## src/rtl/bar_digit_encoder_pkg.sv

```systemverilog
// Shared constants and types for the status-bar digit encoder.
// The SPEED_W default is derived from the velocity input width and the display shift.
package bar_digit_encoder_pkg;

  localparam int LAP_MAX               = 3;
  localparam int SINGLE_DIGIT_WIDTH    = 4;
  localparam logic [SINGLE_DIGIT_WIDTH-1:0] BLANK_CODE = 4'hF;

  localparam int VELOCITY_INPUT_WIDTH  = 10;
  localparam int VELOCITY_SHIFT        = 3;
  localparam int VELOCITY_OUTPUT_WIDTH = VELOCITY_INPUT_WIDTH - VELOCITY_SHIFT;
  localparam int SPEED_W_DEFAULT       = VELOCITY_OUTPUT_WIDTH;

  // Three BCD digits cover every display speed up to 999.
  localparam int BCD_W = 3 * SINGLE_DIGIT_WIDTH;

  typedef enum logic [1:0] {
    ENC_IDLE,
    ENC_SHIFT,
    ENC_DONE
  } enc_state_t;

endpackage

```

## src/rtl/bar_digit_encoder_speed_bcd_converter.sv

```systemverilog
// Iterative double-dabble: converts SPEED_W binary bits into 12-bit BCD, one bit per clock.
// done is high during the cycle whose closing edge shifts in the final bit.
module speed_bcd_converter
  import bar_digit_encoder_pkg::*;
#(
  parameter int SPEED_W = SPEED_W_DEFAULT
) (
  input  logic               clk,
  input  logic               rst,
  input  logic               start,
  input  logic [SPEED_W-1:0] speed,
  output logic               busy,
  output logic               done,
  output logic [BCD_W-1:0]   bcd
);

  localparam int CNT_W = $clog2(SPEED_W + 1);

  logic [SPEED_W-1:0] shift_reg;
  logic [BCD_W-1:0]   bcd_reg;
  logic [CNT_W-1:0]   count_reg;
  logic [BCD_W-1:0]   adjusted;

  // Add-3 correction on every nibble that would overflow past 9 when doubled.
  for (genvar gi = 0; gi < BCD_W / 4; gi++) begin : g_adjust
    assign adjusted[gi*4 +: 4] = (bcd_reg[gi*4 +: 4] >= 4'd5) ?
                                 bcd_reg[gi*4 +: 4] + 4'd3 : bcd_reg[gi*4 +: 4];
  end

  always_ff @(posedge clk or posedge rst) begin
    if (rst) begin
      shift_reg <= '0;
      bcd_reg   <= '0;
      count_reg <= '0;
    end else if (start) begin
      shift_reg <= speed;
      bcd_reg   <= '0;
      count_reg <= CNT_W'(SPEED_W);
    end else if (count_reg != '0) begin
      bcd_reg   <= {adjusted[BCD_W-2:0], shift_reg[SPEED_W-1]};
      shift_reg <= {shift_reg[SPEED_W-2:0], 1'b0};
      count_reg <= count_reg - CNT_W'(1);
    end
  end

  assign busy = (count_reg != '0);
  assign done = (count_reg == CNT_W'(1));
  assign bcd  = bcd_reg;

endmodule

```

## src/rtl/bar_digit_encoder.sv

```systemverilog
// Per-car status-bar digit producer: snapshots velocity/level/laps each frame,
// converts speed to blanked BCD digits, and owns the saturating lap counter.
module bar_digit_encoder #(
  parameter int                VEL_WIDTH  = bar_digit_encoder_pkg::VELOCITY_INPUT_WIDTH,
  parameter int                VEL_SHIFT  = bar_digit_encoder_pkg::VELOCITY_SHIFT,
  parameter int                SPEED_W    = VEL_WIDTH - VEL_SHIFT,
  parameter int                LAP_MAX    = bar_digit_encoder_pkg::LAP_MAX,
  parameter int                LEVEL_W    = 2,
  parameter int                DIGIT_W    = bar_digit_encoder_pkg::SINGLE_DIGIT_WIDTH,
  parameter logic [DIGIT_W-1:0] BLANK_CODE = bar_digit_encoder_pkg::BLANK_CODE
) (
  input  logic                 i_clk,
  input  logic                 i_rst,
  input  logic                 i_frame_start,
  input  logic [VEL_WIDTH-1:0] i_velocity,
  input  logic [LEVEL_W-1:0]   i_level,
  input  logic                 i_lap_inc,
  input  logic                 i_clear,
  output logic                 o_busy,
  output logic                 o_valid,
  output logic [DIGIT_W-1:0]   o_vel_hundred,
  output logic [DIGIT_W-1:0]   o_vel_ten,
  output logic [DIGIT_W-1:0]   o_vel_one,
  output logic [DIGIT_W-1:0]   o_lap_digit,
  output logic [DIGIT_W-1:0]   o_level_digit,
  output logic                 o_finished
);

  import bar_digit_encoder_pkg::*;

  enc_state_t state_reg, state_next;
  logic start;
  logic conv_busy, conv_done;
  logic [BCD_W-1:0] bcd;

  logic [VEL_WIDTH-1:0] magnitude;
  logic [SPEED_W-1:0]   speed;
  logic [DIGIT_W-1:0]   level_code;

  logic [DIGIT_W-1:0] lap_count_reg;
  logic [DIGIT_W-1:0] lap_snap_reg;
  logic [DIGIT_W-1:0] level_snap_reg;

  logic               valid_reg;
  logic [DIGIT_W-1:0] hundred_reg, ten_reg, one_reg, lap_digit_reg, level_digit_reg;
  logic               hundred_blank, ten_blank;

  // Unsigned magnitude keeps the most negative input (-8.0) as 512.
  assign magnitude  = i_velocity[VEL_WIDTH-1] ? -i_velocity : i_velocity;
  assign speed      = SPEED_W'(magnitude >> VEL_SHIFT);
  assign level_code = (i_level == LEVEL_W'(3)) ? DIGIT_W'(3) : DIGIT_W'(i_level) + DIGIT_W'(1);

  always_ff @(posedge i_clk or posedge i_rst) begin
    if (i_rst) begin
      state_reg <= ENC_IDLE;
    end else begin
      state_reg <= state_next;
    end
  end

  always_comb begin
    state_next = state_reg;
    start      = 1'b0;
    case (state_reg)
      ENC_IDLE: begin
        if (i_frame_start) begin
          start      = 1'b1;
          state_next = ENC_SHIFT;
        end
      end
      ENC_SHIFT: begin
        if (conv_done || !conv_busy) begin
          state_next = ENC_DONE;
        end
      end
      ENC_DONE: state_next = ENC_IDLE;
      default:  state_next = ENC_IDLE;
    endcase
  end

  speed_bcd_converter #(
    .SPEED_W(SPEED_W)
  ) u_conv (
    .clk  (i_clk),
    .rst  (i_rst),
    .start(start),
    .speed(speed),
    .busy (conv_busy),
    .done (conv_done),
    .bcd  (bcd)
  );

  // Clear wins over increment; the counter saturates at LAP_MAX.
  always_ff @(posedge i_clk or posedge i_rst) begin
    if (i_rst) begin
      lap_count_reg <= '0;
    end else if (i_clear) begin
      lap_count_reg <= '0;
    end else if (i_lap_inc && (lap_count_reg != DIGIT_W'(LAP_MAX))) begin
      lap_count_reg <= lap_count_reg + DIGIT_W'(1);
    end
  end

  always_ff @(posedge i_clk or posedge i_rst) begin
    if (i_rst) begin
      lap_snap_reg   <= '0;
      level_snap_reg <= DIGIT_W'(1);
    end else if (start) begin
      lap_snap_reg   <= lap_count_reg;
      level_snap_reg <= level_code;
    end
  end

  assign hundred_blank = (bcd[11:8] == 4'd0);
  assign ten_blank     = hundred_blank && (bcd[7:4] == 4'd0);

  always_ff @(posedge i_clk or posedge i_rst) begin
    if (i_rst) begin
      valid_reg       <= 1'b0;
      hundred_reg     <= BLANK_CODE;
      ten_reg         <= BLANK_CODE;
      one_reg         <= '0;
      lap_digit_reg   <= '0;
      level_digit_reg <= DIGIT_W'(1);
    end else begin
      valid_reg <= 1'b0;
      if (state_reg == ENC_DONE) begin
        valid_reg       <= 1'b1;
        hundred_reg     <= hundred_blank ? BLANK_CODE : DIGIT_W'(bcd[11:8]);
        ten_reg         <= ten_blank ? BLANK_CODE : DIGIT_W'(bcd[7:4]);
        one_reg         <= DIGIT_W'(bcd[3:0]);
        lap_digit_reg   <= lap_snap_reg;
        level_digit_reg <= level_snap_reg;
      end
    end
  end

  assign o_busy        = (state_reg != ENC_IDLE);
  assign o_valid       = valid_reg;
  assign o_vel_hundred = hundred_reg;
  assign o_vel_ten     = ten_reg;
  assign o_vel_one     = one_reg;
  assign o_lap_digit   = lap_digit_reg;
  assign o_level_digit = level_digit_reg;
  assign o_finished    = (lap_count_reg == DIGIT_W'(LAP_MAX));

endmodule

```

## config.mk

```make
export PLATFORM = ihp-sg13g2
export DESIGN_NAME = bar_digit_encoder
export DESIGN_NICKNAME = d
export VERILOG_FILES = /design/src/rtl/bar_digit_encoder_pkg.sv /design/src/rtl/bar_digit_encoder_speed_bcd_converter.sv /design/src/rtl/bar_digit_encoder.sv
export SDC_FILE = /design/constraint.sdc
export NUM_CORES = 1
export LEC_CHECK = 0
export BUFFER_PORTS_ARGS = -buffer_cell sg13g2_buf_2
export CAP_MARGIN = 20
export CORE_MARGIN = 20
export CORE_UTILIZATION = 35
export CTS_BUF_LIST = sg13g2_buf_2
export DETAILED_ROUTE_END_ITERATION = 10
export PLACE_DENSITY_LB_ADDON = 0.12
export SETUP_SLACK_MARGIN = 0.02
export SKIP_CTS_REPAIR_TIMING = 1
export SLEW_MARGIN = 30
export SYNTH_ARGS = -nofsm -noshare
export SYNTH_HDL_FRONTEND = slang
export SYNTH_SLANG_ARGS = --single-unit
```

## constraint.sdc

```tcl
create_clock -name i_clk -period 1.4 [get_ports i_clk]
set_input_delay 0.14 -clock i_clk [delete_from_list [all_inputs] [get_ports i_clk]]
set_output_delay 0.14 -clock i_clk [all_outputs]
set_load 0.02 [all_outputs]
```

== After elaboration in Yosys (flattened, before gate mapping) ==
Cells that the tools add are included.

* Equal/unequal tests: 8
* Reductions and logical operators: 12
* Muxes and demuxes: 21
* $lt $le $gt $ge: 3
* $add $sub $neg: 7

{| class="wikitable"
|+ Operators by type and width
! kind !! number
|-
| 12-bit 2-to-1 mux || 2
|-
| 4-bit 2-to-1 mux || 6
|-
| 7-bit 2-to-1 mux || 2
|-
| 4-bit by 3-bit >= comparator with 1-bit output, second input constant || 3
|-
| 3-bit 2-to-1 mux || 4
|-
| 10-bit 2-to-1 mux || 1
|-
| 10-bit negation || 1
|-
| 4-bit by 2-bit adder with 4-bit output, second input constant || 2
|-
| 4-bit logical NOT || 2
|-
| 2-bit nonzero test || 3
|-
| 4-bit by 1-bit adder with 4-bit output, second input constant || 1
|-
| 2-bit equality test, second input constant || 2
|-
| 4-bit by 2-bit equality test with 1-bit output, second input constant || 1
|-
| 2-bit 2-to-1 mux || 2
|-
| 2-bit != test, second input constant || 2
|-
| 4-bit by 2-bit != test with 1-bit output, second input constant || 1
|-
| 2-bit case mux with 2 select lines || 1
|-
| 2-bit by 1-bit adder with 3-bit output, second input constant || 1
|-
| 3-bit by 2-bit adder with 3-bit output, second input constant || 1
|-
| 3-bit by 1-bit equality test with 1-bit output, second input constant || 1
|-
| 1-bit 2-to-1 mux || 3
|-
| 3-bit nonzero test || 1
|-
| 3-bit by 1-bit subtractor with 3-bit output, second input constant || 1
|-
| 2-bit by 1-bit equality test with 1-bit output, second input constant || 1
|-
| 5 further kinds || 6
|}

* Flip-flop bits (word level): 57
* Output and inout bits: 23
* Logic and storage cells: 64
* Input bits: 17

== Logic depth before layout (Yosys ltp) ==
Gate-level depths: netlist (run 1).

* Depth after elaboration: 5
* Depth in mapped cells: 6
* Gate-level depth less buffers: 5

== Hierarchy ==
A second synthesis (run 1) with hierarchy kept.

* Cells, all modules: 257
* Area total of the unflattened synthesis: 4750.1 µm²

{| class="wikitable"
|+ Modules (own cells, without submodules)
! module !! cells an instance !! instances !! sequential area each (µm²) !! area each (µm²)
|-
| bar_digit_encoder || 134 || 1 || 1518.7 || 2600.0
|-
| speed_bcd_converter || 123 || 1 || 1077.8 || 2150.0
|}

== Least setup slack after synthesis (run 1) ==
Ideal clock, no wire load.

* Path type: register to register
* From: register u_conv.count_reg[2]
* To: register u_conv.bcd_reg[7] (netlist: u_conv.bcd[7])
* Arrival: 0.703 ns
* Stages on the path, launching flop included: 7
* Setup time: 0.124 ns
* Clock period less this slack: 0.827 ns
* Required time: 1.276 ns
* Setup slack: 0.573 ns
* Cell sequence: dfrbpq_1 > or3_1 > buf_2 > buf_4 > o21ai_1 > nand2_1 > a21oi_1

* Cells in the longest elaborated chain, start to end: 2

{| class="wikitable"
|+ RTL lines
! element !! line !! source
|-
| from (decl) || bar_digit_encoder_speed_bcd_converter.sv:21 || <nowiki>logic [CNT_W-1:0] count_reg;</nowiki>
|-
| from (signal assigned) || bar_digit_encoder_speed_bcd_converter.sv:38 || <nowiki>count_reg <= CNT_W'(SPEED_W);</nowiki>
|-
| from (signal assigned) || bar_digit_encoder_speed_bcd_converter.sv:42 || <nowiki>count_reg <= count_reg - CNT_W'(1);</nowiki>
|-
| 3-bit nonzero test || bar_digit_encoder_speed_bcd_converter.sv:39 || <nowiki>end else if (count_reg != '0) begin</nowiki>
|-
| 2-bit nonzero test (no line) || -- ||
|-
| to (signal assigned) || bar_digit_encoder_speed_bcd_converter.sv:40 || <nowiki>bcd_reg <= {adjusted[BCD_W-2:0], shift_reg[SPEED_W-1]};</nowiki>
|-
| to (decl) || bar_digit_encoder_speed_bcd_converter.sv:20 || <nowiki>logic [BCD_W-1:0] bcd_reg;</nowiki>
|}

No other way between the ends.
A chain may end at the register's enable or synchronous reset.

== Worst setup path in the final report (run 1) ==
* From: register u_conv.count_reg[2]
* To: register u_conv.shift_reg[6]

* Cells in the longest elaborated chain, start to end: 2

{| class="wikitable"
|+ RTL lines
! element !! line !! source
|-
| 3-bit nonzero test || bar_digit_encoder_speed_bcd_converter.sv:39 ||
|-
| 2-bit nonzero test (no line) || -- ||
|-
| to (signal assigned) || bar_digit_encoder_speed_bcd_converter.sv:36 || <nowiki>shift_reg <= speed;</nowiki>
|-
| to (signal assigned) || bar_digit_encoder_speed_bcd_converter.sv:41 || <nowiki>shift_reg <= {shift_reg[SPEED_W-2:0], 1'b0};</nowiki>
|-
| to (decl) || bar_digit_encoder_speed_bcd_converter.sv:19 || <nowiki>logic [SPEED_W-1:0] shift_reg;</nowiki>
|}

No other way between the ends.

==> results.cfg, run 1 <==
[worst_setup_path]
crit_top_cell = mux2_1
worstSetupPathType = register to register
crit_slowest_cell = dfrbpq_1
cp-start-kind = register
crit_family = multiplexers
cp.required_ns = 1.56
crit_path_max_fanout = 8
rrSetupSlack_ns = 0.33
end_kind = register
crit_path_cell_trace = or3_1 -> buf_1 -> mux2_1 -> mux2_1
critPathBufInv = 1
crit_arrival_ns = 1.23
max_stage_delay_ns = 0.25

[cells_and_area]
final_cell_mix = 53 x dfrbpq_1, 51 x buf_2, 39 x o21ai_1
largest_reg_flops = 12
layout.nets = 338
area_delta_synth_final_pct = 11.5
diodes = 0
final_common_cell = dfrbpq_1
final_area_mm2 = 0.00507
drive_above_1_share_pct = 17.1
fillers = 784

[synthesis]
yosysUniqueCellTypes = 25
synthXorXnorAreaFrac_pct = 2.87
synth_compound_area_share_pct = 13.6
syn_avg_cell_area_um2 = 17.6
synth-seq-cells = 53
netlist_area_mm2 = 0.00455
synth-simple-area-share_pct = 16.1
ys.warnings.count = 1
yosysSeqAreaShare_pct = 57.1
synth.area.mux_share_pct = 4.78
synth_comb_area_leader = simple AND/OR/NAND/NOR gates
synthCells = 259

[clocking]
htree_levels = 3
clk_latency_ns = 0.27
ctsLongestPathBuffers = 2
cts_root_buffer = buf_2
tritoncts = built
numCtsBuffers = 9
clkTransAtPathRegs_ns = 0.08
clkSinkCount = 53

[global_routing]
gr-total-overflow = 0
antenna_found_initial = 0
grt_pass1_vias = 1964
grt_usage_pct = 4.58
grt_pass1_wl_mm = 12.2
grt_max_degree = 9

[drt]
post_drt_via_cell_ratio = 5.80
drt_wl_total_mm = 7.45
wl_metal2_mm = 3.91
dr.pass1.iters = 4
wl_per_cell_um = 23.1
ant_nets = 0
drt_iter0_markers = 61
vias = 1868
metal3_length_mm = 3.49
route.detailed.drc = 0
wl_metal4_um = 55

[die]
num_io_pins = 40
tap_cells = 0
start_util_pct = 36.5
die_h_um = 154
fp.dieArea_mm2 = 0.0237
rows = 29
core_mm2 = 0.0125
die_x_um = 154

[placement]
io_buffer_count = 37
dpl.hpwl_mm = 5.66
place_area_mm2 = 0.00496
place_congestion = 0.514

[sta]
fin_setup_tns_ns = 0
drv_fanout = 0
rsz0062_at_grt = no
fin_crit_sh_pct = 76.3
tightest_slew_ns = 0.283
finalSetupViolCount = 0
min_period_ns = 1.07
clock.fmax_mhz = 936
holdWs_ns = 0.0600
hold_viol_final = 0
slew_violations = 0
slew_headroom_pct = 88.7
skew_ns = 0.00513

[power_and_ir_drop]
power_per_cell_area_mw_per_mm2 = 942
power_w = 0.00478
peakVddDrop_v = 0.00583
total_leakage_power_nw = 483

[job]
max_cap_violations = 0

[outcome]
status = finished, final reports clean

[min_path]
hp-class = input pin to register
## routing by layer
layer | track usage (%) | share of wire [%]
Metal5 | 0 | 0
Metal4 | 0 | 0.74
Metal3 | 7.54 | 47
Metal2 | 11.2 | 52
## worst paths after layout
check,end,cells past startpoint,from
worst max-delay path,u_conv.shift_reg[6],4,u_conv.count_reg[2]
worst min-delay path,level_snap_reg[0],3,i_level[0]
worst max register to register,u_conv.shift_reg[6],4,u_conv.count_reg[2]
worst min register to register,o_vel_ten[0],2,o_vel_ten[0]
max in group asynchronous,u_conv.shift_reg[2],4,i_rst
min in group asynchronous,lap_snap_reg[2],2,i_rst
## worst register-to-register path: cells and delay by family (launching register included)
family,cells,stage delay [ns]
muxes,2,0.31
buffers and inverters,1,0.20
and+or+nand+nor,1,0.21
DFF,1,0.25
## metrics by stage
step / std cells / setup WS (ns) / util (%)
6_report: 322 / 0.331 / 40.7
3_3_place_gp: 309 / 0.384 / 39.8
3_5_place_dp: 309 / 0.343 / 39.8
5_1_grt: 322 / 0.205 / 40.7
2_1_floorplan: 260 / 0.124 / -
4_1_cts: 321 / 0.321 / 40.6
## cells in the mapped netlist, drive strengths merged
cell | n | area (um^2)
a21oi | 21 | 191
a22oi | 7 | 75.9
and2 | 3 | 27.2
buf | 13 | 125
dfrbpq | 53 | 2600
inv | 21 | 118
mux2 | 12 | 218
nand2 | 28 | 203
nand2b | 3 | 27.2
nand3 | 9 | 81.6
nand4 | 1 | 10.9
nor2 | 17 | 123
nor3 | 7 | 63.5
nor4 | 4 | 65.3
o21ai | 39 | 354
or2 | 3 | 27.2
or3 | 6 | 76.2
or4 | 2 | 29.0
tielo | 1 | 7.26
xnor2 | 2 | 29.0
xor2 | 7 | 102
## power breakdown
part	total, W	internal, W	switching, W
sequential	0.00307	0.00280	0.000274
combinational	0.00127	0.000562	0.000708
clock	0.000439	0.000134	0.000304
## cells by family after synthesis
kind of cell / after synthesis
AO/OA/AOI/OAI: 67
flip-flops: 53
other: 1
multiplexers: 12
XOR/XNOR: 9
buffers and inverters: 34
AND/OR/NAND/NOR: 83
## area by class of cell
type | count | area (um^2) | share of cell area [%]
sequential | 53 | 2600 | 51.2
multi-input combinational | 171 | 1700 | 33.6
timing repair buffer | 63 | 543 | 10.7
inverter | 21 | 118 | 2.32
clock buffer | 9 | 81.6 | 1.61
clock inverter | 3 | 16.3 | 0.322
tie | 2 | 14.5 | 0.286
No activity file was read; power rests on OpenSTA's default activity.
==> run 2, diff against run 1 <==
--- a/config.mk
+++ b/config.mk
@@ -5,6 +5,7 @@
 export SDC_FILE = /design/constraint.sdc
 export NUM_CORES = 1
 export LEC_CHECK = 0
+export ABC_AREA = 1
 export BUFFER_PORTS_ARGS = -buffer_cell sg13g2_buf_2
 export CAP_MARGIN = 20
 export CORE_MARGIN = 20
==> constraint.sdc (replaced) <==
create_clock -name i_clk -period 0.96 [get_ports i_clk]
set_input_delay 0.096 -clock i_clk [delete_from_list [all_inputs] [get_ports i_clk]]
set_output_delay 0.096 -clock i_clk [all_outputs]
set_load 0.02 [all_outputs]
==> run 2 against run 1 <==
Combinational power rose by 76%. Cell count rose by 12%. Sequential cell count did not move. Clock power rose by 51%. Non-clock buffer count rose by 16. Sequential power rose by 40%. First-iteration DRC count rose by 23%. Register-to-register slack got worse by 0.25 ns. Hold slack got worse by 0.032 ns. Global-route usage barely moved. Sequential share of layout area fell by 2.5 points. Synthesized cell count rose by 6.6%.
==> results.cfg, run 2 <==
[outcome]
status = finished, final reports clean

[drt]
vias = 1961
route.detailed.drc = 0
post_drt_via_cell_ratio = 5.45
wl_per_cell_um = 21.0
ant_nets = 0
dr.pass1.iters = 3
drt_wl_total_mm = 7.57
drt_iter0_markers = 75

[synthesis]
synth_comb_area_leader = simple AND/OR/NAND/NOR gates
synth-simple-area-share_pct = 19.5
synth.area.mux_share_pct = 2.44
synth_top_cell_by_area = dfrbpq_1
ys.warnings.count = 1
syn_avg_cell_area_um2 = 16.1
synth_compound_area_share_pct = 12.3
netlist_area_mm2 = 0.00445
synthCells = 276
synth_ff_type = dfrbpq_1
synth_common_cells = 53 x dfrbpq_1, 42 x inv_1, 42 x nand2_1, 41 x o21ai_1, 23 x nand3_1
synth-seq-cells = 53
yosysSeqAreaShare_pct = 58.3
synth_most_common_cell = dfrbpq_1
yosysUniqueCellTypes = 24
synthXorXnorAreaFrac_pct = 0
yosys-top-cells-area = dfrbpq_1 58%, o21ai_1 8.4%, nand2_1 6.8%, inv_1 5.1%, nand3_1 4.7%
synth.top_cell.area_share_pct = 58.3

[power_and_ir_drop]
power_per_cell_area_mw_per_mm2 = 1350
peakVddDrop_v = 0.0118
switching_share_pct = 27.8
total_leakage_power_nw = 458
intPower_w = 0.00520
power.switching_w = 0.00200
seqPwrFrac_pct = 59.8
p_clk_share_pct = 9.2
combPwrFrac_pct = 31.0

[worst_setup_path]
r2r_cells = 6
crit_start = state_reg[1]
crit_arrival_ns = 1.03
rr_startpoint = state_reg[1]
end_kind = register
worstSetupPathType = register to register
crit_path_max_fanout = 7
cp-start-kind = register
cp.required_ns = 1.10

[job]
max_cap_violations = 0

[clocking]
ctsLongestPathBuffers = 2
htree_levels = 3
numCtsBuffers = 9
clkTransAtPathRegs_ns = 0.08
cts_root_buffer = buf_2
clkSinkCount = 53
clk_latency_ns = 0.27
tritoncts = built

[sta]
hold_viol_final = 0
tightest_slew_ns = 0.233
min_period_ns = 0.882
fin_setup_tns_ns = 0
slew_violations = 0
fin_crit_sh_pct = 91.9
finalSetupViolCount = 0
drv_fanout = 0
clock.fmax_mhz = 1130
setup_ws_ns = 0.0778
skew_ns = 0.00901
slew_headroom_pct = 90.7
rsz0062_at_grt = yes

[placement]
pre_cts_ws_ns = 0.0312
place_area_mm2 = 0.00510
placedCellCount = 342
place_congestion = 0.508
dpl.hpwl_mm = 5.80
io_buffer_count = 37

[cells_and_area]
post-route-util_pct = 43.4
final_cell_mix = 56 x buf_2, 50 x dfrbpq_1, 42 x inv_1
final_area_mm2 = 0.00535
seqCellArea_mm2 = 0.00260
multi_input_area_mm2 = 0.00157
area_delta_synth_final_pct = 20.0
largest_reg_flops = 12
final_common_cell = buf_2
fin_cells = 360
drive_above_1_share_pct = 25.6
fillers = 768
diodes = 0
layout.nets = 376

[global_routing]
grt_use_metal3_pct = 7.47
grt_pass1_wl_mm = 12.2
gr-total-overflow = 0
use_metal2_pct = 11.3
grt_usage_pct = 4.59
metal4_usage_pct = 0
antenna_found_initial = 0
grt_pass1_vias = 2074
grt_busiest_layer = Metal2
grt_max_degree = 9

[min_path]
hold_path_startpoint = i_velocity[3]
hp-class = input pin to register
holdPathStages = 3

[die]
tap_cells = 0
fp.dieArea_mm2 = 0.0234
die_h_um = 153
start_util_pct = 36.2
num_io_pins = 40
die_x_um = 153
core_mm2 = 0.0123
rows = 29
-- run 2: cell types whose count changed in the layout (fill, tap and decap cells not counted), moves of 7 or more --
cell     change
inv_1       +20
nand2_1     +10
nand2_2      +8
xor2_1       -7
a21oi_1     -14
nand3_1     +14
nor2_2       +9
-- run 2: area by class of cell --
cell class	count	area share, %
Tie cell	2	0.271
Timing Repair Buffer	79	14.8
Clock buffer	9	1.53
Sequential cell	53	48.7
Clock inverter	3	0.305
Inverter	46	5.12
Multi-Input combinational cell	168	29.3
-- run 2: per-layer routing --
metal   share of wire, %  wire length, um
Metal2                55             4150
Metal3                45             3380
Metal4              0.53               40
Metal5                 0                0
-- run 2: per-stage QoR --
stage               total power, W  hold slack [ns]
CTS                        0.00714          -0.0483
global placement           0.00649            0.255
floorplan                  0.00565            0.155
global route               0.00764           0.0124
finish                     0.00721           0.0284
detailed placement         0.00650            0.254
-- run 2: power by group through the flow --
stage          Sequential (W)  Clock (W)  Combinational [W]
2_1_floorplan         0.00440          0            0.00125
5_1_grt               0.00436   0.000763            0.00252
3_3_place_gp          0.00436          0            0.00213
6_report              0.00431   0.000661            0.00224
3_5_place_dp          0.00437          0            0.00213
4_1_cts               0.00429   0.000693            0.00215
-- run 2: logic make-up after synthesis --
group / count (synthesis)
other cells: 1
flops: 53
simple gates: 104
mux: 6
compound gates: 58
buf+inv: 54
-- run 2: critical path: stages (launching register included) --
cell	delay, ns
dfrbpq_1	0.21
nor2_2	0.07
nand2_2	0.09
buf_8	0.10
buf_2	0.11
buf_1	0.11
a21oi_1	0.07
-- run 2: path summary, 6_finish.rpt --
kind	end	slack, ns
worst max-delay path	u_conv.count_reg[0]	0.08
worst min-delay path	u_conv.shift_reg[0]	0.03
max in group asynchronous	u_conv.bcd[3]	0.57
worst min register to register	o_level_digit[1]	0.30
min in group asynchronous	level_snap_reg[0]	0.08
worst max register to register	u_conv.count_reg[0]	0.08
==> run 3, diff against run 2 <==
--- a/config.mk
+++ b/config.mk
@@ -9,8 +9,9 @@
 export BUFFER_PORTS_ARGS = -buffer_cell sg13g2_buf_2
 export CAP_MARGIN = 20
 export CORE_MARGIN = 20
-export CORE_UTILIZATION = 35
+export CORE_UTILIZATION = 45
 export CTS_BUF_LIST = sg13g2_buf_2
+export CTS_CLUSTER_SIZE = 4
 export DETAILED_ROUTE_END_ITERATION = 10
 export PLACE_DENSITY_LB_ADDON = 0.12
 export SETUP_SLACK_MARGIN = 0.02
==> run 3 against run 2 <==
Clock-buffer cell count did not move. First-iteration DRC count shrank 25%. Via count decreased by 0.10%. Register-to-register slack about the same. Non-clock buffer count grew 1. Global-route usage increased by 0.64 points. Die area decreased by 17%. Largest cell class unchanged. Setup slack worse by 0.0015 ns. Routed wire length decreased by 3.3%. Sequential share of layout area is 0.26 points higher. Critical path depth increased by 3.
==> results.cfg, run 3 (same netlist as run 2, synthesis figures left out) <==
[cells_and_area]
fillers = 543
area_delta_synth_final_pct = 19.3
layout.nets = 377
largest_reg_flops = 12
fin_cells = 361
final_area_mm2 = 0.00531
diodes = 0
drive_above_1_share_pct = 22.7
final_cell_mix = 51 x buf_2, 51 x dfrbpq_1, 43 x inv_1
multi_input_area_mm2 = 0.00156
seqCellArea_mm2 = 0.00260

[sta]
tightest_slew_ns = 0.205
skew_ns = 0.0102
rsz0062_at_grt = yes
drv_fanout = 0
hold_viol_final = 0
fin_setup_tns_ns = 0
finalSetupViolCount = 0
fin_crit_sh_pct = 92.1
slew_violations = 0
min_period_ns = 0.884
clock.fmax_mhz = 1130
slew_headroom_pct = 91.8

[placement]
dpl.hpwl_mm = 5.71
io_buffer_count = 37
placedCellCount = 343
place_congestion = 0.500
place_area_mm2 = 0.00506

[drt]
wl_metal2_mm = 3.85
wl_metal4_um = 56
wl_per_cell_um = 20.3
post_drt_via_cell_ratio = 5.43
vias = 1959
route.detailed.drc = 0
ant_nets = 0
dr.pass1.iters = 4
drt_wl_total_mm = 7.32
metal3_length_mm = 3.41
highest_layer = Metal4
drt_iter0_markers = 56

[die]
start_util_pct = 47.7
num_io_pins = 40
die_h_um = 139
die_x_um = 139
fp.dieArea_mm2 = 0.0195
rows = 25
core_mm2 = 0.00934
tap_cells = 0

[power_and_ir_drop]
intPower_w = 0.00517
combPwrFrac_pct = 30.6
power_per_cell_area_mw_per_mm2 = 1340
switching_share_pct = 27.5
power_w = 0.00713
seqPwrFrac_pct = 60.4
total_leakage_power_nw = 273
p_clk_share_pct = 9.0
power.switching_w = 0.00196
peakVddDrop_v = 0.0142

[outcome]
status = finished, final reports clean

[worst_setup_path]
rr_startpoint = state_reg[0]
cp.required_ns = 1.12
r2r_cells = 9
crit_arrival_ns = 1.04
cp-start-kind = register
end_kind = register
r2r_end = u_conv.shift_reg[4]
crit_path_max_fanout = 5
worstSetupPathType = register to register
rrSetupSlack_ns = 0.08

[clocking]
clkSinkCount = 53
ctsLongestPathBuffers = 2
numCtsBuffers = 9
cts_root_buffer = buf_2
htree_levels = 3
clkTransAtPathRegs_ns = 0.08
tritoncts = built
clk_latency_ns = 0.27

[global_routing]
grt_pass1_vias = 2047
gr-total-overflow = 0
grt_max_degree = 9
grt_usage_pct = 5.23
antenna_found_initial = 0
grt_pass1_wl_mm = 11.6

[min_path]
hold_end = u_conv.shift_reg[0]
hp-class = input pin to register
holdPathStages = 3
hold_path_startpoint = i_velocity[3]

[job]
max_cap_violations = 0
## run 3: power by group through the flow
stage | Sequential [W] | Combinational, W | Clock, W
after global placement | 0.00435 | 0.00204 | 0
after global routing | 0.00435 | 0.00244 | 0.000741
after detailed placement | 0.00436 | 0.00208 | 0
after CTS | 0.00429 | 0.00210 | 0.000672
final | 0.00431 | 0.00218 | 0.000641
after floorplan | 0.00440 | 0.00125 | 0
## run 3: cell type report
cell class	count	area share [%]
tie cells	2	0.273
repair buffers	80	14.5
clock buffers	9	1.54
inverters	46	5.05
clock inverters	3	0.307
multi-input cells	168	29.4
flip-flops and latches	53	48.9
## run 3: per-layer routing
metal	global-route usage, %	up-vias
Metal1	-	1106
Metal2	12.3	835
Metal3	8.95	18
Metal4	0	0
Metal5	0	-
## run 3: how the worst max path moves through the flow
| stage | from | end | slack (ns) | cells after the start |
|---|---|---|---|---|
| after floorplan | lap_count_reg[0] | lap_count_reg[3] | 0.09 | 9 |
| after global placement | i_velocity[0] | u_conv.shift_reg[2] | 0.07 | 9 |
| after detailed placement | u_conv.count_reg[0] | u_conv.shift_reg[4] | 0.03 | 8 |
| after CTS | u_conv.count_reg[0] | u_conv.shift_reg[4] | 0.006 | 8 |
| after global routing | state_reg[0] | u_conv.shift_reg[4] | 0.003 | 9 |
| final | state_reg[0] | u_conv.shift_reg[4] | 0.08 | 9 |
## run 3: critical path: stages (launching register included)
cell and delay (ns):
dfrbpq_2 0.20, nor2_2 0.07, nand2_2 0.10, buf_8 0.10, buf_1 0.07, nor2_1 0.06, nand2_1 0.06, nand2_1 0.04
nor2_1 0.04, nor2_2 0.04
## run 3: stage by stage
stage / hold slack (ns) / util, % / worst slack (ns)
after floorplan: 0.155 / - / 0.0944
after global placement: 0.246 / 54.2 / 0.0714
after detailed placement: 0.244 / 54.2 / 0.0310
after CTS: -0.0504 / 55.2 / 0.00633
after global routing: 0.0103 / 56.9 / 0.00280
final: 0.0388 / 56.9 / 0.0762
